File: config.mk
export PLATFORM = ihp-sg13g2
export DESIGN_NAME = link_transmitter
export DESIGN_NICKNAME = d
export VERILOG_FILES = /design/src/rtl/link_pkg.sv /design/src/rtl/link_tx_shifter.sv /design/src/rtl/link_transmitter.sv
export SDC_FILE = /design/constraint.sdc
export NUM_CORES = 1
export LEC_CHECK = 0
export BUFFER_PORTS_ARGS = -buffer_cell sg13g2_buf_2
export CORE_AREA = 20 20 97 100
export DETAILED_ROUTE_END_ITERATION = 8
export DIE_AREA = 0 0 117 120
export HOLD_SLACK_MARGIN = 0.12
export PLACE_DENSITY = 0.88
export SLEW_MARGIN = 10
export SYNTH_ARGS = -nofsm -noshare
export SYNTH_HDL_FRONTEND = slang
export SYNTH_SLANG_ARGS = --single-unit
File: constraint.sdc
create_clock -name LINK_CLK -period 1.1 [get_ports LINK_CLK]
set_input_delay 0.22 -clock LINK_CLK [delete_from_list [all_inputs] [get_ports LINK_CLK]]
set_output_delay 0.22 -clock LINK_CLK [all_outputs]
set_load 0.03 [all_outputs]
File: src/rtl/link_pkg.sv
`default_nettype none
// +--------------------------------------------------------------------------+
// | link_pkg : word/counter types and FSM states shared by link tx and rx;    |
// | ST_GAP exists only with LINK_TX_GAP_EN.          Revision 1.0             |
// +--------------------------------------------------------------------------+
package link_pkg;

  localparam int LINK_WORD_W = 16;
  localparam int LINK_CNT_W  = 4;

  // Index 0 of a link word is the first bit on the wire.
  typedef logic [0:LINK_WORD_W-1] link_word_t;
  typedef logic [LINK_CNT_W-1:0]  link_cnt_t;

  localparam link_cnt_t CNT_PRELAST = link_cnt_t'(LINK_WORD_W - 2);

  typedef enum logic [1:0] {
    ST_IDLE  = 2'd0,
    ST_SHIFT = 2'd1
`ifdef LINK_TX_GAP_EN
    , ST_GAP = 2'd2
`endif
  } link_state_e;

endpackage
`default_nettype wire

File: src/rtl/link_tx_shifter.sv
`default_nettype none
// +--------------------------------------------------------------------------+
// | link_tx_shifter : serialising shift register with bit counter and        |
// | registered last-bit flag.                        Revision 1.0             |
// +--------------------------------------------------------------------------+
module link_tx_shifter
  import link_pkg::*;
(
  input  logic       clk,
  input  logic       rst_n,
  input  logic       load,
  input  logic       shift,
  input  link_word_t word,
  output logic       s_out,
  output logic       last
);

  link_word_t sreg_q, sreg_d;
  link_cnt_t  cnt_q,  cnt_d;
  logic       last_q, last_d;

  // Zeros are shifted in, so one flush shift after bit 15 leaves the line low.
  always_comb begin
    sreg_d = sreg_q;
    cnt_d  = cnt_q;
    last_d = 1'b0;
    if (load) begin
      sreg_d = word;
      cnt_d  = '0;
    end else if (shift) begin
      sreg_d = {sreg_q[1:LINK_WORD_W-1], 1'b0};
      cnt_d  = cnt_q + link_cnt_t'(1);
      last_d = (cnt_q == CNT_PRELAST);
    end
  end

  always_ff @(posedge clk or negedge rst_n) begin
    if (!rst_n) begin
      sreg_q <= '0;
      cnt_q  <= '0;
      last_q <= 1'b0;
    end else begin
      sreg_q <= sreg_d;
      cnt_q  <= cnt_d;
      last_q <= last_d;
    end
  end

  assign s_out = sreg_q[0];
  assign last  = last_q;

endmodule
`default_nettype wire

File: src/rtl/link_transmitter.sv
`default_nettype none
// +--------------------------------------------------------------------------+
// | link_transmitter : holding register + FSM feeding link_tx_shifter;       |
// | LINK_TX_GAP_EN inserts GAP_CYCLES idle cycles between frames. Rev 1.0    |
// +--------------------------------------------------------------------------+
module link_transmitter
  import link_pkg::*;
#(
  parameter int GAP_CYCLES = 1
)
(
  input  logic                   LINK_CLK,
  input  logic                   RESETN,
  input  logic [0:LINK_WORD_W-1] DATA_IN,
  input  logic                   SEND,
  output logic                   READY,
  output logic                   S_OUT,
  output logic                   SYNC,
  output logic                   FRAME_DONE
);

  if (GAP_CYCLES < 1 || GAP_CYCLES > 15) begin : g_gap_cycles_check
    $error("link_transmitter: GAP_CYCLES must be in 1..15");
  end

  link_state_e state_q, state_d;
  link_word_t  hold_q, hold_d;
  logic        valid_q, valid_d;
  logic        frame_done_q, frame_done_d;
  logic        load, shift, last;

`ifdef LINK_TX_GAP_EN
  localparam link_cnt_t GAP_LAST = link_cnt_t'(GAP_CYCLES - 1);
  link_cnt_t gap_cnt_q, gap_cnt_d;
`endif

  always_comb begin
    state_d      = state_q;
    hold_d       = hold_q;
    valid_d      = valid_q;
    load         = 1'b0;
    shift        = 1'b0;
    frame_done_d = last;
`ifdef LINK_TX_GAP_EN
    gap_cnt_d    = gap_cnt_q;
`endif
    case (state_q)
      ST_IDLE: begin
        if (valid_q) begin
          load    = 1'b1;
          state_d = ST_SHIFT;
        end
      end
      ST_SHIFT: begin
        if (!last) begin
          shift = 1'b1;
`ifdef LINK_TX_GAP_EN
        end else begin
          shift     = 1'b1;
          gap_cnt_d = '0;
          state_d   = ST_GAP;
        end
`else
        end else if (valid_q) begin
          load = 1'b1;
        end else begin
          shift   = 1'b1;
          state_d = ST_IDLE;
        end
`endif
      end
`ifdef LINK_TX_GAP_EN
      ST_GAP: begin
        gap_cnt_d = gap_cnt_q + link_cnt_t'(1);
        if (gap_cnt_q == GAP_LAST) begin
          gap_cnt_d = '0;
          if (valid_q) begin
            load    = 1'b1;
            state_d = ST_SHIFT;
          end else begin
            state_d = ST_IDLE;
          end
        end
      end
`endif
      default: state_d = ST_IDLE;
    endcase

    // READY is ~valid, so a transfer and an accept never share an edge.
    if (load) begin
      valid_d = 1'b0;
    end else if (SEND && !valid_q) begin
      valid_d = 1'b1;
      hold_d  = DATA_IN;
    end
  end

  always_ff @(posedge LINK_CLK or negedge RESETN) begin
    if (!RESETN) begin
      state_q      <= ST_IDLE;
      hold_q       <= '0;
      valid_q      <= 1'b0;
      frame_done_q <= 1'b0;
    end else begin
      state_q      <= state_d;
      hold_q       <= hold_d;
      valid_q      <= valid_d;
      frame_done_q <= frame_done_d;
    end
  end

`ifdef LINK_TX_GAP_EN
  always_ff @(posedge LINK_CLK or negedge RESETN) begin
    if (!RESETN) begin
      gap_cnt_q <= '0;
    end else begin
      gap_cnt_q <= gap_cnt_d;
    end
  end
`endif

  link_tx_shifter u_shifter (
    .clk   (LINK_CLK),
    .rst_n (RESETN),
    .load  (load),
    .shift (shift),
    .word  (hold_q),
    .s_out (S_OUT),
    .last  (last)
  );

  assign READY      = ~valid_q;
  assign SYNC       = last;
  assign FRAME_DONE = frame_done_q;

endmodule
`default_nettype wire

==> flow_metrics.py <==
metrics = {
    "status": {
        "run_status": "finished clean",
    },
    "grt": {
        "grtUsagemetal2": 0.165,
        "first_global_vias": 1393,
        "globalRoute.totalOverflow": 0,
        "grt_antenna_before_repair": 0,
        "grtUsagemetal4": 0,
        "gr-usage-metal3": 0.0771,
        "globalRoute.busiestLayer": "Metal2",
        "grt.total_usage": 0.0572,
        "global_route_wire_length_before_repair_mm": 8.70,
        "grt_max_degree": 9,
    },
    "clock_tree": {
        "cts_num_sinks": 40,
        "tritoncts": "done",
        "max-clock-path-buffers": 2,
        "cts_root_buffer": "sg13g2_buf_4",
        "holdBufCountCts": 0,
        "clkTransAtPathRegs_ps": 40,
        "h-tree-depth": 3,
        "cts_setup_buffers": 0,
        "cts_made_buffers": 9,
        "postCtsResizedCells": 0,
        "clk_latency_ps": 220,
    },
    "placed_design": {
        "buffer_ports.inserted": 22,
        "post-place-cells": 187,
        "hpwlAfterDp_mm": 3.97,
        "pre_cts_ws_ps": 137,
        "placement_cell_area_sq_um": 3570,
        "gpl.final_weighted_congestion": 0.496,
    },
    "pwr": {
        "cellPowerDensity_nw_per_um2": 1350,
        "leakage_nw": 156,
        "ir_worst_vdd_uv": 9470,
    },
    "sta": {
        "finalClockSkew_ps": 4.04,
        "max_clock_freq_mhz": 1050,
        "finalWorstSetupSlack_ps": 144,
        "slew_at_the_pin_closest_to_its_max_slew_limit_ps": 208,
        "maxSlewViolCount": 0,
        "finalWorstPathRequiredPeriod_ps": 956,
        "drv_fanout": 0,
        "layout_worst_path_cycle_share": 0.869,
        "finalSetupTns_ps": 0,
        "setup_violation_total_in_the_final_timing_report": 0,
        "final_hold_viol_count": 0,
        "rsz0062_at_grt": "false",
        "timing.max_slew.rel_slack": 0.917,
    },
    "yosys": {
        "synth.net_count": 174,
        "synth.top_cells.by_area": "sg13g2_dfrbpq_1, sg13g2_mux2_1, sg13g2_o21ai_1",
        "synthFlopType": "sg13g2_dfrbpq_1",
        "synth-warning-count": 1,
        "yosys.cell_types.count": 25,
        "syn-mean-instance-area_sq_um": 21.8,
        "syn_inst": 155,
        "seq_area_frac_synth": 0.580,
        "synth.largest_area_cell": "sg13g2_dfrbpq_1",
        "ys_seq_elements": 40,
        "synthTopCellsByCount": "sg13g2_dfrbpq_1, sg13g2_mux2_1, sg13g2_o21ai_1",
        "yosys.cell_count.top_type": "sg13g2_dfrbpq_1",
        "synth_top_area_share": 0.580,
        "mappedNetlistArea_sq_um": 3380,
    },
    "die": {
        "floorplan.initialDensity": 0.582,
        "design.portCount": 23,
        "die_y_um": 120,
        "rows": 20,
        "chip_width_um": 117,
        "die-area_sq_um": 14000,
        "tapcell.inserted": 0,
        "core_sq_um": 5810,
    },
    "worst_setup_path": {
        "setup.worst_path.end_class": "flip-flop",
        "rrSetupSlack_ps": 140,
        "timing.critical_path.slowest_cell_delay_ps": 270,
        "r2r-start": "valid_q",
        "worstPathCellList": "buf_2, mux2_1, a22oi_1, o21ai_1",
        "rr_endpoint": "u_shifter.sreg_q[9]",
        "critical_path_required_ps": 1200,
        "crit_path_top_delay_cell": "sg13g2_dfrbpq_1",
        "arrival_ps": 1050,
        "reg2reg_depth": 4,
        "start_kind": "flip-flop",
        "criticalPathCategory": "flip-flop to flip-flop",
        "cp_max_fo": 8,
    },
    "detailed_routing": {
        "routed_wire_length_per_instance_um": 27.4,
        "first_iter_violations": 95,
        "drc": 0,
        "ant_nets": 0,
        "firstDrtPassIters": 4,
        "avgViaCountPerCell": 6.78,
        "route.layer.metal2.wl_mm": 2.97,
        "metal3_length_mm": 2.18,
        "dr_wl_metal4_um": 225,
        "routed-via-count": 1328,
        "route.final.wire_length_mm": 5.37,
    },
    "worst_hold_path": {
        "timing.hold.worst.class": "input pin to flip-flop",
        "min_path_cells": 2,
        "hold_end": "hold_q[1]",
        "hold_path_startpoint": "DATA_IN[14]",
    },
    "final_layout": {
        "num-fill-cells": 272,
        "drive_above_1_share": 0.214,
        "areaGrowthSynthToFinish_pct": 9.51,
        "stdcell_area_sq_um": 3700,
        "layout.cells.non_filler": 196,
        "design.final.nets": 217,
        "diodes": 0,
    },
    "flow_run": {
        "drv_cap": 0,
    },
}
==> cell type report <==
| type | instances | area, sq um | share of cell area |
|---|---|---|---|
| sequential | 40 | 1960 | 0.530 |
| timing repair buffer | 41 | 370 | 0.100 |
| inverter | 18 | 105 | 0.0284 |
| clock buffer | 9 | 131 | 0.0353 |
| multi-input combinational | 88 | 1130 | 0.307 |
==> state kept, by name, indices dropped and copies added, names as in the netlist <==
register and count:
valid_q 1, u_shifter.sreg_q 16, state_q 1, FRAME_DONE 1, u_shifter.cnt_q 4, u_shifter.last 1, hold_q 16
==> power breakdown <==
group          total [W]  switching, W  internal, W
clock           0.000602      0.000303     0.000299
sequential       0.00314      0.000318      0.00282
combinational    0.00124      0.000542     0.000698
==> critical path: cells and delay by family (launching register included) <==
kind | cells | cell delay [ps]
muxes | 1 | 190
AOI/OAI and AO/OA | 2 | 170
DFF | 1 | 270
buffers and inverters | 1 | 200
==> through the flow <==
step,util,hold slack (ps),total power (W)
4_1_cts,0.637,178,0.00499
5_1_grt,0.637,169,0.00521
3_3_place_gp,0.615,249,0.00429
3_5_place_dp,0.615,251,0.00438
2_1_floorplan,-,271,0.00414
6_report,0.637,184,0.00498
==> layer usage <==
metal | vias up | share of wire
Metal1 | 664 | -
Metal2 | 627 | 0.55
Metal3 | 37 | 0.41
Metal4 | 0 | 0.042
Metal5 | - | 0
==> how the worst max path moves through the flow <==
| stage | slack, ps | depth (start not counted) | end | from |
|---|---|---|---|---|
| 6_report | 140 | 4 | u_shifter.sreg_q[9] | valid_q |
| 4_1_cts | 130 | 4 | u_shifter.cnt_q[2] | valid_q |
| 2_1_floorplan | 280 | 4 | u_shifter.sreg_q[15] | u_shifter.last |
| 3_3_place_gp | 190 | 4 | u_shifter.sreg_q[12] | valid_q |
| 3_5_place_dp | 140 | 4 | u_shifter.cnt_q[2] | valid_q |
| 5_1_grt | 60 | 4 | u_shifter.cnt_q[2] | valid_q |
==> layout by cell type (no fill, tap or decap) <==
| cell type | netlist | final |
|---|---|---|
| sg13g2_dfrbpq_1 | 40 | 40 |
| sg13g2_mux2_1 | 32 | 32 |
| sg13g2_buf_2 | 2 | 27 |
| sg13g2_o21ai_1 | 18 | 18 |
| sg13g2_inv_1 | 16 | 16 |
| sg13g2_a22oi_1 | 15 | 15 |
| sg13g2_buf_1 | 1 | 12 |
| sg13g2_buf_4 | 1 | 10 |
| sg13g2_a21oi_1 | 5 | 5 |
| sg13g2_nor2_1 | 3 | 3 |
| sg13g2_and2_1 | 2 | 2 |
| sg13g2_nand2_1 | 2 | 2 |
| sg13g2_nor4_1 | 2 | 2 |
| sg13g2_nand3_1 | 2 | 2 |
| sg13g2_nand2b_2 | 1 | 1 |
| sg13g2_nand4_1 | 1 | 1 |
| sg13g2_inv_2 | 1 | 1 |
| sg13g2_inv_4 | 1 | 1 |
| sg13g2_nor2b_2 | 1 | 1 |
| sg13g2_a21o_1 | 1 | 1 |
| sg13g2_and4_1 | 1 | 1 |
| sg13g2_and3_1 | 1 | 1 |
| sg13g2_nor3_1 | 1 | 1 |
| sg13g2_buf_8 | 4 | 1 |
==> kinds of logic (layout without fill, tap and decap cells) <==
logic type	count (synthesis)	count (layout)	synth area share
AND/OR/NAND/NOR	17	17	0.0500
buffers and inverters	27	68	0.0843
multiplexers	32	32	0.172
AO/OA/AOI/OAI	39	39	0.114
flip-flops	40	40	0.580
(Power assumes the default switching activity.)
